**config.mk**
```make
export PLATFORM = asap7
export DESIGN_NAME = mux_sel_seq
export DESIGN_NICKNAME = d
export VERILOG_FILES = /design/src/rtl/mux_sel_pkg.sv /design/src/rtl/rr_pick.sv /design/src/rtl/mux_sel_seq.sv
export SDC_FILE = /design/constraint.sdc
export NUM_CORES = 1
export LEC_CHECK = 0
export BUFFER_PORTS_ARGS = -buffer_cell BUFx3_ASAP7_75t_R
export CORE_UTILIZATION = 55
export CORNER = TC
export DETAILED_ROUTE_END_ITERATION = 7
export PLACE_DENSITY = 0.82
export SYNTH_ARGS = -nofsm -noshare
export SYNTH_HDL_FRONTEND = slang
export SYNTH_SLANG_ARGS = --single-unit
export TNS_END_PERCENT = 20
```
**constraint.sdc**
```tcl
# times in ps, capacitances in fF
create_clock -name clk -period 280 [get_ports clk]
set_clock_uncertainty 10 [all_clocks]
set_input_delay 14 -clock clk [delete_from_list [all_inputs] [get_ports clk]]
set_output_delay 14 -clock clk [all_outputs]
set_load 1 [all_outputs]
```
**src/rtl/mux_sel_pkg.sv**
```systemverilog
// Shared definitions for the round-robin select sequencer: FSM states, source
// indices and the source-to-{sl2,sl1} mapping for the two-stage 2:1 mux chain.
package mux_sel_pkg;

    typedef enum logic [1:0] {
        IDLE  = 2'd0,
        GRANT = 2'd1,
        GAP   = 2'd2
    } state_e;

    localparam logic [1:0] SRC_A = 2'd0;
    localparam logic [1:0] SRC_B = 2'd1;
    localparam logic [1:0] SRC_C = 2'd2;

    // {sl2, sl1}: sl1 picks a/b in the first stage, sl2 picks stage1/c in the second.
    function automatic logic [1:0] src_to_sel(input logic [1:0] src);
        logic [1:0] sel;
        case (src)
            SRC_B:   sel = 2'b01;
            SRC_C:   sel = 2'b10;
            default: sel = 2'b00;
        endcase
        return sel;
    endfunction

    function automatic logic [2:0] src_to_onehot(input logic [1:0] src);
        logic [2:0] oh;
        case (src)
            SRC_B:   oh = 3'b010;
            SRC_C:   oh = 3'b100;
            default: oh = 3'b001;
        endcase
        return oh;
    endfunction

    function automatic logic [1:0] next_src(input logic [1:0] src);
        return (src == SRC_C) ? SRC_A : src + 2'd1;
    endfunction

endpackage

```
**src/rtl/rr_pick.sv**
```systemverilog
// Combinational round-robin picker: searches the three sources starting just
// after i_last_src, wrapping c back to a.
module rr_pick (
    input  logic [2:0] i_req,
    input  logic [1:0] i_last_src,
    output logic [1:0] o_winner,
    output logic       o_valid
);
    import mux_sel_pkg::*;

    logic [1:0] w_idx;

    always_comb begin
        o_winner = SRC_A;
        o_valid  = 1'b0;
        w_idx    = next_src(i_last_src);
        for (int k = 0; k < 3; k++) begin
            if (!o_valid && i_req[w_idx]) begin
                o_winner = w_idx;
                o_valid  = 1'b1;
            end
            w_idx = next_src(w_idx);
        end
    end

endmodule

```
**src/rtl/mux_sel_seq.sv**
```systemverilog
// Round-robin grant sequencer driving the selects of a two-stage 2:1 mux chain.
// Grants last up to DWELL cycles and are always followed by a one-cycle gap.
module mux_sel_seq #(
    parameter int unsigned DWELL = 4
) (
    input  logic       clk,
    input  logic       rst,
    input  logic [2:0] req,
    output logic       sl1,
    output logic       sl2,
    output logic [2:0] gnt,
    output logic       busy
);
    import mux_sel_pkg::*;

    localparam int unsigned CntW = $clog2(DWELL + 1);

    if (DWELL == 0 || DWELL > 255) begin : g_bad_dwell
        $error("mux_sel_seq: DWELL must be in 1..255");
    end

    state_e          r_state, w_state_d;
    logic [CntW-1:0] r_cnt, w_cnt_d;
    logic [1:0]      r_last_src, w_last_src_d;
    logic [1:0]      r_cur_src, w_cur_src_d;
    logic [2:0]      r_gnt, w_gnt_d;
    logic [1:0]      r_sel, w_sel_d;

    logic [1:0]      w_winner;
    logic            w_valid;

    rr_pick u_rr_pick (
        .i_req      (req),
        .i_last_src (r_last_src),
        .o_winner   (w_winner),
        .o_valid    (w_valid)
    );

    always_comb begin
        w_state_d    = r_state;
        w_cnt_d      = r_cnt;
        w_last_src_d = r_last_src;
        w_cur_src_d  = r_cur_src;
        w_gnt_d      = r_gnt;
        w_sel_d      = r_sel;
        unique case (r_state)
            IDLE, GAP: begin
                // Selects are held unless a new grant starts.
                w_gnt_d = '0;
                if (w_valid) begin
                    w_state_d   = GRANT;
                    w_cur_src_d = w_winner;
                    w_gnt_d     = src_to_onehot(w_winner);
                    w_sel_d     = src_to_sel(w_winner);
                    w_cnt_d     = CntW'(1);
                end else begin
                    w_state_d = IDLE;
                end
            end
            GRANT: begin
                if (r_cnt == CntW'(DWELL) || !req[r_cur_src]) begin
                    w_state_d    = GAP;
                    w_gnt_d      = '0;
                    w_last_src_d = r_cur_src;
                    w_cnt_d      = '0;
                end else begin
                    w_cnt_d = r_cnt + CntW'(1);
                end
            end
            default: begin
                w_state_d = IDLE;
                w_gnt_d   = '0;
            end
        endcase
    end

    always_ff @(posedge clk) begin
        if (rst) begin
            r_state    <= IDLE;
            r_cnt      <= '0;
            r_last_src <= SRC_C;
            r_cur_src  <= SRC_A;
            r_gnt      <= '0;
            r_sel      <= '0;
        end else begin
            r_state    <= w_state_d;
            r_cnt      <= w_cnt_d;
            r_last_src <= w_last_src_d;
            r_cur_src  <= w_cur_src_d;
            r_gnt      <= w_gnt_d;
            r_sel      <= w_sel_d;
        end
    end

    assign gnt  = r_gnt;
    assign sl2  = r_sel[1];
    assign sl1  = r_sel[0];
    assign busy = (r_state != IDLE);

endmodule

```
**asap7_excerpts/config.mk**
```make
# From asap7/config.mk (excerpt)
# The design's config.mk overrides what is set with ?=.
export DONT_USE_CELLS          = *x1p*_ASAP7* *xp*_ASAP7*
export DONT_USE_CELLS          += SDF* ICG*
export PLACE_DENSITY ?= 0.60
export MIN_ROUTING_LAYER       ?= M2
export MIN_CLK_ROUTING_LAYER   ?= M4
export MAX_ROUTING_LAYER       ?= M7
```
**asap7_excerpts/tech.lef**
```lef
# From asap7/lef/asap7_tech_1x_201209.lef (excerpt)
LAYER M2
  TYPE ROUTING ;
  DIRECTION HORIZONTAL ;
  WIDTH 0.018 ;
  PITCH 0.045 0.036 ;
END M2
LAYER M3
  TYPE ROUTING ;
  DIRECTION VERTICAL ;
  PITCH 0.036 ;
  WIDTH 0.018 ;
END M3
LAYER M4
  TYPE ROUTING ;
  DIRECTION HORIZONTAL ;
  PITCH 0.048 ;
  WIDTH 0.024 ;
END M4
LAYER M5
  TYPE ROUTING ;
  DIRECTION VERTICAL ;
  PITCH 0.048 ;
  WIDTH 0.024 ;
END M5
LAYER M6
  TYPE ROUTING ;
  DIRECTION HORIZONTAL ;
  PITCH 0.064 ;
  WIDTH 0.032 ;
END M6
LAYER M7
  TYPE ROUTING ;
  DIRECTION VERTICAL ;
  PITCH 0.064 ;
  WIDTH 0.032 ;
  TYPE ROUTING ;
  DIRECTION VERTICAL ;
END M7
# From asap7/lef/asap7sc7p5t_28_R_1x_220121a.lef (excerpt)
SITE asap7sc7p5t
  CLASS CORE ;
  SIZE 0.054 BY 0.270 ;
END asap7sc7p5t
```
**asap7_excerpts/setRC.tcl**
```tcl
# From asap7/setRC.tcl (excerpt)
# kohm/um and fF/um, for estimates until the routed wires are extracted.
set_layer_rc -layer M2 -resistance 4.62311E-02 -capacitance 1.84542E-01
set_layer_rc -layer M3 -resistance 3.63251E-02 -capacitance 1.53955E-01
set_layer_rc -layer M4 -resistance 2.03083E-02 -capacitance 1.89434E-01
set_layer_rc -layer M5 -resistance 1.93005E-02 -capacitance 1.71593E-01
set_layer_rc -layer M6 -resistance 1.18619E-02 -capacitance 1.76146E-01
set_layer_rc -layer M7 -resistance 1.25311E-02 -capacitance 1.47030E-01
set_wire_rc -signal -resistance 3.23151E-02 -capacitance 1.73323E-01
set_wire_rc -clock -resistance 5.13971E-02 -capacitance 1.44549E-01
```
**asap7_excerpts/cells.lib**
```liberty
/* An excerpt, not the whole library; the values are those that the flow read. It holds, for a
   selection of cell families, the type with the most total area after synthesis (run 1). It also
   covers part of the worst setup path after layout (run 1). Some of that path's arcs have their
   delay table, in full. Where several tables fit an arc's edges, the slowest sets its delay; tables
   that set no delay on this path are left out. The other tables are samples, cut to their first
   index points. All files have the units and conditions of the first. Everything else is left out.
   */
/* asap7/lib/NLDM/asap7sc7p5t_AO_RVT_TT_nldm_211120.lib.gz */
library (asap7sc7p5t_AO_RVT_TT_nldm_211120) {
  delay_model : table_lookup;
  capacitive_load_unit (1,ff);
  leakage_power_unit : "1pW";
  time_unit : "1ps";
  voltage_unit : "1V";
  input_threshold_pct_fall : 50;
  input_threshold_pct_rise : 50;
  nom_temperature : 25;
  nom_voltage : 0.7;
  output_threshold_pct_fall : 50;
  output_threshold_pct_rise : 50;
  slew_lower_threshold_pct_fall : 10;
  slew_lower_threshold_pct_rise : 10;
  slew_upper_threshold_pct_fall : 90;
  slew_upper_threshold_pct_rise : 90;
  operating_conditions (PVT_0P7V_25C) {
    process : 1;
    temperature : 25;
    voltage : 0.7;
  }
  lu_table_template (delay_template_7x7_x1) {
    variable_1 : input_net_transition;
    variable_2 : total_output_net_capacitance;
  }
  power_lut_template (power_template_7x7_x1) {
    variable_1 : input_transition_time;
    variable_2 : total_output_net_capacitance;
  }
  cell (AO21x1_ASAP7_75t_R) {
    area : 0.08748;
    leakage_power () {
      value : 121.333;
    }
    pin (Y) {
      direction : output;
      function : "(A1 * A2) + (B)";
      internal_power () {
        related_pin : "B";
        when : "(!A1 * !A2)";
        rise_power (power_template_7x7_x1) {
          index_1 ("5, 10");
          index_2 ("0.72, 1.44, 2.88");
          values ( \
            "0.101072, 0.105126, 0.108445", \
            "0.096912, 0.100737, 0.104178" \
          );
        }
      }
    }
    pin (A1) {
      direction : input;
      capacitance : 0.556025;
    }
    pin (A2) {
      direction : input;
      capacitance : 0.57002;
    }
    pin (B) {
      direction : input;
      capacitance : 0.570737;
    }
  }
  cell (AO32x2_ASAP7_75t_R) {
    area : 0.13122;
    pin (Y) {
      direction : output;
      function : "(A1 * A2 * A3) + (B1 * B2)";
      timing () {
        related_pin : "B1";
        timing_sense : positive_unate;
        timing_type : combinational;
        when : "(A1 * A2 * !A3 * B2)";
        cell_rise (delay_template_7x7_x1) {
          index_1 ("5, 10, 20, 40, 80, 160, 320");
          index_2 ("1.44, 2.88, 5.76, 11.52, 23.04, 46.08, 92.16");
          values ( \
            "28.1721, 32.6174, 39.8888, 52.3999, 75.711, 121.435, 212.555", \
            "29.8177, 34.1495, 41.4104, 53.9747, 77.2762, 123.12, 214.133", \
            "32.9062, 37.3414, 44.5996, 57.1181, 80.4427, 126.168, 217.293", \
            "39.1005, 43.525, 50.7748, 63.2999, 86.6394, 132.385, 223.513", \
            "48.8237, 53.4369, 60.8413, 73.5354, 96.9402, 142.67, 233.809", \
            "61.8736, 66.8508, 74.5624, 87.4328, 111.025, 156.915, 248.009", \
            "78.7539, 84.4198, 92.8721, 106.203, 129.822, 175.658, 267.466" \
          );
        }
      }
    }
    pin (A1) {
      direction : input;
      capacitance : 0.508399;
    }
    pin (A2) {
      direction : input;
      capacitance : 0.416656;
    }
    pin (A3) {
      direction : input;
      capacitance : 0.463995;
    }
    pin (B1) {
      direction : input;
      capacitance : 0.444464;
    }
    pin (B2) {
      direction : input;
      capacitance : 0.401344;
    }
  }
}
/* asap7/lib/NLDM/asap7sc7p5t_SEQ_RVT_TT_nldm_220123.lib */
library (asap7sc7p5t_SEQ_RVT_TT_nldm_220123) {
  lu_table_template (delay_template_7x7) {
    variable_1 : input_net_transition;
    variable_2 : total_output_net_capacitance;
  }
  power_lut_template (passive_power_template_7x1) {
    variable_1 : input_transition_time;
  }
  cell (DFFHQNx1_ASAP7_75t_R) {
    area : 0.2916;
    leakage_power () {
      value : 229.737;
    }
    pin (QN) {
      direction : output;
      function : "IQN";
      timing () {
        related_pin : "CLK";
        timing_sense : non_unate;
        timing_type : rising_edge;
        cell_rise (delay_template_7x7) {
          index_1 ("5, 10, 20, 40, 80, 160, 320");
          index_2 ("0.72, 1.44, 2.88, 5.76, 11.52, 23.04, 46.08");
          values ( \
            "46.8856, 51.7585, 59.6949, 73.0025, 96.6372, 142.289, 233.065", \
            "48.6113, 53.4897, 61.4278, 74.7336, 98.3684, 144.016, 234.801", \
            "51.8696, 56.7494, 64.6866, 77.9935, 101.628, 147.28, 238.056", \
            "57.2704, 62.1524, 70.0953, 83.3979, 107.046, 152.682, 243.462", \
            "64.7174, 69.5804, 77.5282, 90.8352, 114.478, 160.117, 250.894", \
            "74.8327, 79.7006, 87.6505, 100.964, 124.6, 170.263, 261.046", \
            "88.0252, 92.9301, 100.866, 114.184, 137.832, 183.475, 274.383" \
          );
        }
      }
    }
    pin (CLK) {
      direction : input;
      capacitance : 0.474736;
      internal_power () {
        when : "(!D * !QN)";
        fall_power (passive_power_template_7x1) {
          index_1 ("5, 10");
          values ( \
            "0.573837, 0.570405" \
          );
        }
      }
    }
    pin (D) {
      direction : input;
      capacitance : 0.558822;
    }
    ff (IQN,IQNN) {
      clocked_on : "CLK";
      next_state : "!D";
    }
  }
}
/* asap7/lib/NLDM/asap7sc7p5t_SIMPLE_RVT_TT_nldm_211120.lib.gz */
library (asap7sc7p5t_SIMPLE_RVT_TT_nldm_211120) {
  cell (AND2x2_ASAP7_75t_R) {
    area : 0.08748;
    leakage_power () {
      value : 149.786;
    }
    pin (Y) {
      direction : output;
      function : "(A * B)";
    }
    pin (A) {
      direction : input;
      capacitance : 0.483326;
    }
    pin (B) {
      direction : input;
      capacitance : 0.526322;
    }
  }
}
```
=== Use of the excerpt's cells after synthesis (run 1) ===
{| class="wikitable"
|+ Instances and area
! cell !! count !! area (um^2)
|-
| DFFHQNx1 || 12 || 3.499
|-
| AO21x1 || 8 || 0.700
|-
| AND2x2 || 5 || 0.437
|-
| AO32x2 || 1 || 0.131
|-
| other types (23) || 55 || 5.526
|-
| total || 81 || 10.293
|}

=== Cell delays on the worst setup path of the routed design (run 1) ===
With extracted wires. A load is pins plus wire; the timer also models wire resistance, so a delay can differ from the table's value at that load.

* Kind: register to register
* Launch clock arrival: 40.3 ps

{| class="wikitable"
|+ Arc by arc
! cell !! arc !! edges !! input wire delay (ps) !! slew at the input (ps) !! fanout !! output load (fF) !! arc delay (ps)
|-
| DFFHQNx1 || CLK -> QN || rise -> rise || 0.0 || 21.4 || 4 || 3.91 || 69.7
|-
| AND2x2 || A -> Y || rise -> rise || 0.2 || 46.9 || 1 || 0.89 || 26.5
|-
| AO211x2 || B -> Y || rise -> rise || 0.1 || 10.2 || 8 || 6.07 || 34.9
|-
| AND4x1 || C -> Y || rise -> rise || 0.6 || 33.6 || 3 || 1.90 || 40.6
|-
| AO32x2 || B1 -> Y || rise -> rise || 0.2 || 26.5 || 1 || 0.70 || 32.6
|}

* Data arrival time: 245.7 ps
* Data required time: 301.0 ps
* Slack: 55.2 ps

==> results of run 1 <==
registers in the layout (all words and copies together), names as in the netlist:
register / flops
r_last_src: 2
r_cur_src: 1
r_cnt: 3
r_state: 2
gnt: 3
r_sel: 1
worst min path at each step:
stage | cells after the start | endpoint | slack (ps) | from
finish | 4 | gnt[1] | 7 | rst
global route | 4 | gnt[1] | 7 | rst
CTS | 4 | gnt[1] | 7 | rst
detailed placement | 2 | r_last_src[0] | 23 | rst
global placement | 2 | r_last_src[0] | 23 | rst
floorplan | 2 | r_last_src[0] | 21 | rst
placed cells by master, fill, tap and decap left out, types with 2 or more instances in the layout:
cell      Yosys  routed
AND2x2        5       5
AND4x1        2       2
INVx2         2       2
AO21x1        8       8
DFFHQNx1     12      12
NOR2x1        3       3
INVx1        10      10
BUFx3         2      10
OA21x2        4       4
AO32x1        2       2
OR2x2         2       2
AOI21x1       2       2
NAND2x1       5       5
OR3x1         2       2
BUFx2         0       5
AND3x1        5       5
AOI211x1      4       4
where the power goes:
| group | switching, mW | internal [mW] | total (mW) |
|---|---|---|---|
| sequential | 0.00468 | 0.0560 | 0.0607 |
| clock | 0.0160 | 0.0111 | 0.0271 |
| combinational | 0.0162 | 0.0168 | 0.0331 |
| total | 0.0370 | 0.0839 | 0.121 |
critical path: stages (launching register included):
cell and delay (ps):
DFFHQNx1 70, AND2x2 27, AO211x2 35, AND4x1 41, AO32x2 33
cells by family (layout without fill, tap and decap cells):
kind of cell | count (synthesis) | count (layout)
AND/OR/NAND/NOR | 27 | 27
AO/OA/AOI/OAI | 26 | 26
buffers and inverters | 15 | 28
flip-flops | 12 | 12
XOR/XNOR | 1 | 1
stage by stage:
step | hold slack, ps | power, mW | instance area, um2 | setup WS [ps]
6_report | 6.55 | 0.121 | 12.2 | 55.2
5_1_grt | 7.07 | 0.124 | 12.2 | 49.7
4_1_cts | 6.72 | 0.121 | 12.2 | 56.4
3_5_place_dp | 22.9 | 0.0951 | 11.9 | 52.1
3_3_place_gp | 23.4 | 0.0948 | 11.9 | 54.2
2_1_floorplan | 20.8 | 0.0880 | 10.3 | 62.8
routing by layer:
metal  track usage, %  vias up
M7                  0        -
M6                  0        0
M5               2.85        0
M4               2.16       10
M3               11.6       42
M2               12.1      442
M1                  -      309
layout make-up:
class	instances	area, um2	share of cell area (%)
multi-input combinational	54	5.99	49.0
sequential	12	3.50	28.6
inverter	13	0.627	5.13
timing repair buffer	12	1.02	8.34
clock buffer	3	0.219	1.79
tap	30	0.875	7.15
==> run summary, run 1 <==
final period utilization - 80.3%
maxcap violations - 0
worst setup path startpoint - r_sel[0]
clock sink total - 12
post-CTS setup repair buffer count - 0
Power per Cell Area - 9880 nW/um2
fillers - 87
ANT nets after route - 0
die area - 40.0 um2
worst reg2reg path startpoint - r_sel[0]
final setup violation count - 0
top layer in use - M5
RSZ-0062 raised after global routing - no
Critical Path Fanout Max - 8
cell taking the most area after synthesis - DFFHQNx1
critical path data required time - 301 ps
drt wl/cell - 1.40 um
1st-iter DRT viols - 1
Diodes inserted - 0
CTS H-Tree Depth - 1
Via Count - 803
vias in the first global route - 718
data arrival time of the critical path - 246 ps
flop-to-flop setup slack - 55 ps
Worst R2R End - gnt[0]
leakage power - 9.96 nW
first-pass GRT wire length - 304 um
GP Congestion - 0.508
combinational family with the most area after synthesis - compound AO/OA/AOI/OAI gates
Detail Placement HPWL - 136 um
Crit. End Element - register
largest net degree at the start of global routing - 14
placed insts - 119
reg2reg path depth - 4
syn_area_per_cell - 0.127 um2
CTS resizes - 0
DRC viols - 0
Post-synth ARST share - 0%
Final Slew Violations - 0
Post-Layout Cell Count - 124
core area - 17.3 um2
Final Core Density - 70.8%
num rows - 15
number of port buffers - 10
total grt overflow - 0
top cell type's share of synthesized area - 34.0%
clk slew on worst S/H paths - 21 ps
nets - 101
Synth area leaders - DFFHQNx1, AO21x1, AOI211x1
XOR/XNOR share of the synthesized area - 1.56%
post-synth cell types - 27
top post-synthesis cells by count - DFFHQNx1, INVx1, AO21x1
status - completed
Max Root-Sink Buffers - 2
# hold bufs at CTS - 2
first-pass detailed-route iteration total - 2
DR WL M3 - 86 um
Die Y - 6.33 um
Fmax - 4.45 GHz
Net Count, Synth - 86
Mapped Area - 10.3 um2
critical path class - reg2reg
Worst VDD drop - 2.76 mV
CP endpoint - gnt[0]
M4 wire len - 12 um
IO Pins - 11
M2 WL - 66 um
simple logic cell fraction of the synthesized area - 25.4%
CTS tree - done
post-route minimum period - 225 ps
adder-cell area share of the yosys netlist - 0%
Synth Instances - 81
Area growth syn-to-layout - 18.8%
post-synthesis compound-gate area fraction - 31.3%
Post-Route WL - 174 um
Hold Vio Cnt, Final - 0
synthesized flop and latch total - 12
Starting Density - 59.6%
Seq/Total Area, Yosys - 34.0%
setup TNS - 0 ps
YS warnings - 1
layout cell share with drive strength beyond 1 - 38.3%
DR vias/cell - 6.48
most common cell in the netlist - DFFHQNx1
Rel. slew slack - 72.6%
gr usage total - 5.87%
CTS buffer count - 3
Clock Tree Root - BUFx2
Die Wd - 6.33 um
Worst-Margin Slew - 87.7 ps
Startpoint Class - register
worst skew pair latency - 40 ps
Worst Hold Class - in2reg
Main synth FF type - DFFHQNx1
(Power assumes the default switching activity.)
==> run 2, diff against run 1 <==
Settings changed: CORE_UTILIZATION 55 to 50, PLACE_DENSITY 0.82 to 0.79.
Clock period 280 ps to 192 ps, I/O delays scaled along.
==> run 2 against run 1 <==
Compared with the run above: the run now ends with setup timing unresolved; sequential cell count unchanged; hold slack got worse by 1.2 ps; maximum frequency increased by 1.7%; sequential power increased by 43%; largest cell class unchanged; largest power group unchanged.
==> run summary, run 2 (same netlist as run 1, synthesis figures left out) <==
post-route cell area - 14.2 um2 (+16%)
Critical Path Fanout Max - 8 (unchanged)
worst reg2reg path startpoint - r_sel[0]
Crit. End Element - register
M2 WL - 68 um (+3.0%)
CTS H-Tree Depth - 1 (unchanged)
number of port buffers - 10 (unchanged)
flop-to-flop setup slack - -29 ps (-84 ps)
violated checks - setup timing
Fmax - 4.52 GHz (+1.7%)
Post-Route WL - 199 um (+14%)
Diodes inserted - 0 (unchanged)
first-pass GRT wire length - 339 um (+12%)
Via Count - 842 (+4.9%)
1st-iter DRT viols - 15 (+14)
Post-Layout Cell Count - 145 (+17%)
Hold Vio Cnt, Final - 0 (unchanged)
Max Root-Sink Buffers - 2 (unchanged)
status - finished, violations left
total grt overflow - 0 (unchanged)
M4 wire len - 20 um (+67%)
Worst Hold Class - in2reg
Starting Density - 53.2% (-6.4 points)
post-route minimum period - 221 ps (-3.73 ps)
Worst VDD drop - 5.32 mV (+93%)
pre-CTS WS - -31.5 ps (-83.6 ps)
Power per Cell Area - 14500 nW/um2 (+46%)
Die Wd - 6.54 um (+3.3%)
layout cell share with drive strength beyond 1 - 48.7% (+10 points)
Worst Hold Path EP - gnt[2]
CTS buffer count - 3 (unchanged)
drt wl/cell - 1.37 um (-2.2%)
RSZ-0062 raised after global routing - yes
critical path data required time - 216 ps (-85 ps)
final period utilization - 115% (+35 points)
total power - 0.205 mW (+70%)
worst hold start - req[2]
critical path class - reg2reg
clock sink total - 12 (unchanged)
setup TNS - -182 ps (-182 ps)
Final Slew Violations - 0 (unchanged)
placed insts - 138 (+16%)
most common cell after layout, fill and taps aside - BUFx3
CTS tree - done
DRC viols - 0 (unchanged)
largest net degree at the start of global routing - 9 (-5)
Final Core Density - 73.1% (+2.3 points)
data arrival time of the critical path - 245 ps (about the same)
most frequent cells in the layout - BUFx3, DFFHQNx1, INVx1
DR WL M3 - 97 um (+13%)
leakage power - 13.0 nW (+30%)
core area - 19.4 um2 (+12%)
vias in the first global route - 832 (+16%)
setup ws final - -29.0 ps (-84.3 ps)
nets - 119 (+18%)
worst skew pair latency - 42 ps (+2 ps)
final setup violation count - 11 (+11)
dpl cell area - 13.5 um2 (+14%)
IO Pins - 11 (unchanged)
Clock Tree Root - BUFx2
first-pass detailed-route iteration total - 2 (unchanged)
Detail Placement HPWL - 156 um (+15%)
Die Y - 6.54 um (+3.3%)
die area - 42.7 um2 (+6.8%)
GP Congestion - 0.498 (-1.8%)
reg2reg path depth - 4 (unchanged)
Rel. slew slack - 84.0% (+11 points)
Startpoint Class - register
worst hold slack - 5.35 ps (-1.21 ps)
Area growth syn-to-layout - 37.5%
maxcap violations - 0 (unchanged)
Worst-Margin Slew - 51.3 ps (-36.4 ps)
Min-Delay Path Depth - 4 (unchanged)
clk slew on worst S/H paths - 24 ps (+3 ps)
gr usage total - 6.57% (+0.70 points)
DR vias/cell - 5.81 (-10%)
Worst R2R End - gnt[0]
ANT nets after route - 0 (unchanged)
num rows - 16 (+1)
run 2: layer usage:
layer	part of all wire [%]	vias up	GRT usage [%]
M1	-	346	-
M2	34	423	12.7
M3	49	59	12.8
M4	10	14	2.10
M5	6.0	0	4.61
M6	0	0	0
M7	0	-	0
run 2: repair_timing:
item / CTS / global route
pin swaps: 3 / 4
hold buffers: 2 / 0
gates resized for setup: 0 / 1
endpoints found under the hold margin: 4 / 0
setup buffers: 0 / 1
setup endpoints to repair: 11 / 13
run 2: worst max-delay path by stage:
stage | slack [ps] | cells after the start | to | start
5_1_grt | -33 | 4 | gnt[0] | r_sel[0]
3_3_place_gp | -30 | 4 | gnt[0] | r_sel[0]
4_1_cts | -27 | 4 | gnt[0] | r_sel[0]
3_5_place_dp | -32 | 4 | gnt[0] | r_sel[0]
6_report | -29 | 4 | gnt[0] | r_sel[0]
2_1_floorplan | -25 | 4 | gnt[0] | r_sel[0]
run 2: layout make-up:
class	instances	area, um2
Fill cell	96	5.21
Timing Repair Buffer	30	2.77
Sequential cell	12	3.50
Tap cell	32	0.933
Inverter	13	0.627
Clock buffer	4	0.335
Multi-Input combinational cell	54	5.99
run 2: power by group:
group / switching [mW] / internal [mW] / total, mW
combinational: 0.0286 / 0.0375 / 0.0661
clock: 0.0266 / 0.0255 / 0.0521
sequential: 0.00526 / 0.0815 / 0.0867
total: 0.0605 / 0.144 / 0.205
run 2: critical path, cell delays in order, from the launching register on:
cell,delay (ps)
DFFHQNx1,69
AND2x2,26
AO211x2,34
AND4x1,40
AO32x2,32
==> run 3, diff against run 2 <==
Settings changed: CTS_BUF_LIST from default to BUFx16f_ASAP7_75t_R.
==> run 3 against run 2 <==
Compared with the run above: critical path type unchanged; critical endpoint unchanged; die area stayed put; largest cell class unchanged; the run still ends with setup timing unresolved; critical path depth stayed put; maximum frequency is 0.52% lower.
==> run summary, run 3 (same netlist as run 1, synthesis figures left out) <==
M2 usage - 13.3% (+0.62 points)
post-route cell area - 14.8 um2 (+4.4%)
critical path data required time - 204 ps (-11 ps)
data arrival time of the critical path - 235 ps (-10 ps)
clk slew on worst S/H paths - 8 ps (-16 ps)
GR Util M4 - 3.30% (+1.2 points)
critical path class - reg2reg
ANT nets after route - 0 (unchanged)
GRT busiest layer - M3
worst skew pair latency - 35 ps (-7 ps)
Die Y - 6.54 um (unchanged)
most frequent cells in the layout - BUFx3, DFFHQNx1, INVx1
CTS H-Tree Depth - 1 (unchanged)
setup ws final - -30.2 ps (-1.15 ps)
Diodes inserted - 0 (unchanged)
status - finished, violations left
Post-Layout Cell Count - 145 (unchanged)
Startpoint Class - register
first-pass detailed-route iteration total - 2 (unchanged)
fillers - 84 (-13%)
placed insts - 138 (unchanged)
violated checks - setup timing
Max Root-Sink Buffers - 2 (unchanged)
post-route minimum period - 222 ps (+1.15 ps)
Worst Hold Class - in2reg
M4 wire len - 18 um (-10%)
Worst VDD drop - 7.73 mV (+45%)
dpl cell area - 13.5 um2 (unchanged)
Worst-Margin Slew - 51.7 ps (+0.382 ps)
Hold Vio Cnt, Final - 0 (unchanged)
CTS buffer count - 3 (unchanged)
Power per Cell Area - 20300 nW/um2 (+40%)
worst hold slack - 12.4 ps (+7.03 ps)
GP Congestion - 0.498 (unchanged)
Starting Density - 53.2% (unchanged)
final setup violation count - 11 (unchanged)
gr usage total - 7.07% (+0.50 points)
leakage power - 14.1 nW (+8.6%)
RSZ-0062 raised after global routing - yes
layout cell share with drive strength beyond 1 - 48.7% (unchanged)
setup TNS - -191 ps (-8.34 ps)
DR vias/cell - 5.93 (+2.1%)
M2 WL - 76 um (+12%)
nets - 119 (unchanged)
DRC viols - 0 (unchanged)
Area growth syn-to-layout - 43.6%
CTS tree - done
Die Wd - 6.54 um (unchanged)
vias in the first global route - 831 (-0.12%)
drt wl/cell - 1.48 um (+8.0%)
Detail Placement HPWL - 156 um (unchanged)
final period utilization - 116% (+0.60 points)
Final Slew Violations - 0 (unchanged)
Rel. slew slack - 83.9% (-0.12 points)
number of port buffers - 10 (unchanged)
most common cell after layout, fill and taps aside - BUFx3
core area - 19.4 um2 (unchanged)
maxcap violations - 0 (unchanged)
largest net degree at the start of global routing - 9 (unchanged)
Clock Tree Root - BUFx16f
IO Pins - 11 (unchanged)
1st-iter DRT viols - 8 (-7)
Critical Path Fanout Max - 8 (unchanged)
DR WL M3 - 111 um (+14%)
Via Count - 860 (+2.1%)
Fmax - 4.50 GHz (-0.52%)
Crit. End Element - register
first-pass GRT wire length - 357 um (+5.3%)
die area - 42.7 um2 (unchanged)
routing usage on M3 - 14.3% (+1.5 points)
clock sink total - 12 (unchanged)
num rows - 16 (unchanged)
total grt overflow - 0 (unchanged)
Post-Route WL - 215 um (+8.0%)
[run 3: cell types whose count changed in the layout (fill, tap and decap cells not counted)]
cell / change
BUFx3: +1
BUFx16f: +3
INVx2: +1
BUFx4f: -1
BUFx2: -3
BUFx6f: -1
[run 3: worst paths after layout]
| check | start | cells after the start | endpoint | slack (ps) |
|---|---|---|---|---|
| worst min register to register | r_last_src[0] | 1 | r_last_src[0] | 56 |
| worst min-delay path | rst | 4 | gnt[1] | 12 |
| worst max-delay path | r_sel[0] | 4 | gnt[0] | -30 |
| worst max register to register | r_sel[0] | 4 | gnt[0] | -30 |
[run 3: layout make-up]
class / count / area, um2 / share of cell area, %
Multi-Input combinational cell: 54 / 5.99 / 40.5
Sequential cell: 12 / 3.50 / 23.7
Timing Repair Buffer: 30 / 2.71 / 18.3
Clock buffer: 3 / 0.962 / 6.51
Tap cell: 32 / 0.933 / 6.31
Inverter: 13 / 0.627 / 4.24
Clock inverter: 1 / 0.0583 / 0.394
[run 3: power breakdown]
part / internal, mW / switching (mW)
sequential: 0.0832 / 0.00533
clock: 0.109 / 0.0361
combinational: 0.0368 / 0.0289
[run 3: repair_timing]
item	4_1_cts	5_1_grt
gates resized for setup	0	0
endpoints found under the hold margin	3	0
pin swaps	4	2
hold buffers	2	0
setup buffers	1	0
setup endpoints to repair	11	12
[run 3: per-stage QoR]
| step | worst slack, ps | total power, mW | utilization (%) |
|---|---|---|---|
| after floorplan | -24.6 | 0.128 | - |
| after global placement | -29.5 | 0.153 | 69.9 |
| after detailed placement | -31.5 | 0.153 | 69.9 |
| after CTS | -28.8 | 0.300 | 76.4 |
| after global routing | -33.4 | 0.307 | 76.4 |
| final | -30.2 | 0.300 | 76.4 |
[run 3: metal layers]
layer	vias to the layer above	share of wire, %
M4	14	8.4
M6	0	0
M3	54	52
M7	-	0
M5	0	4.7
M1	346	-
M2	446	35
[run 3: critical path: stages, from the launching register on]
cell      delay [ps]
DFFHQNx1          64
AND2x2            26
AO211x2           34
AND4x1            41
AO32x2            33
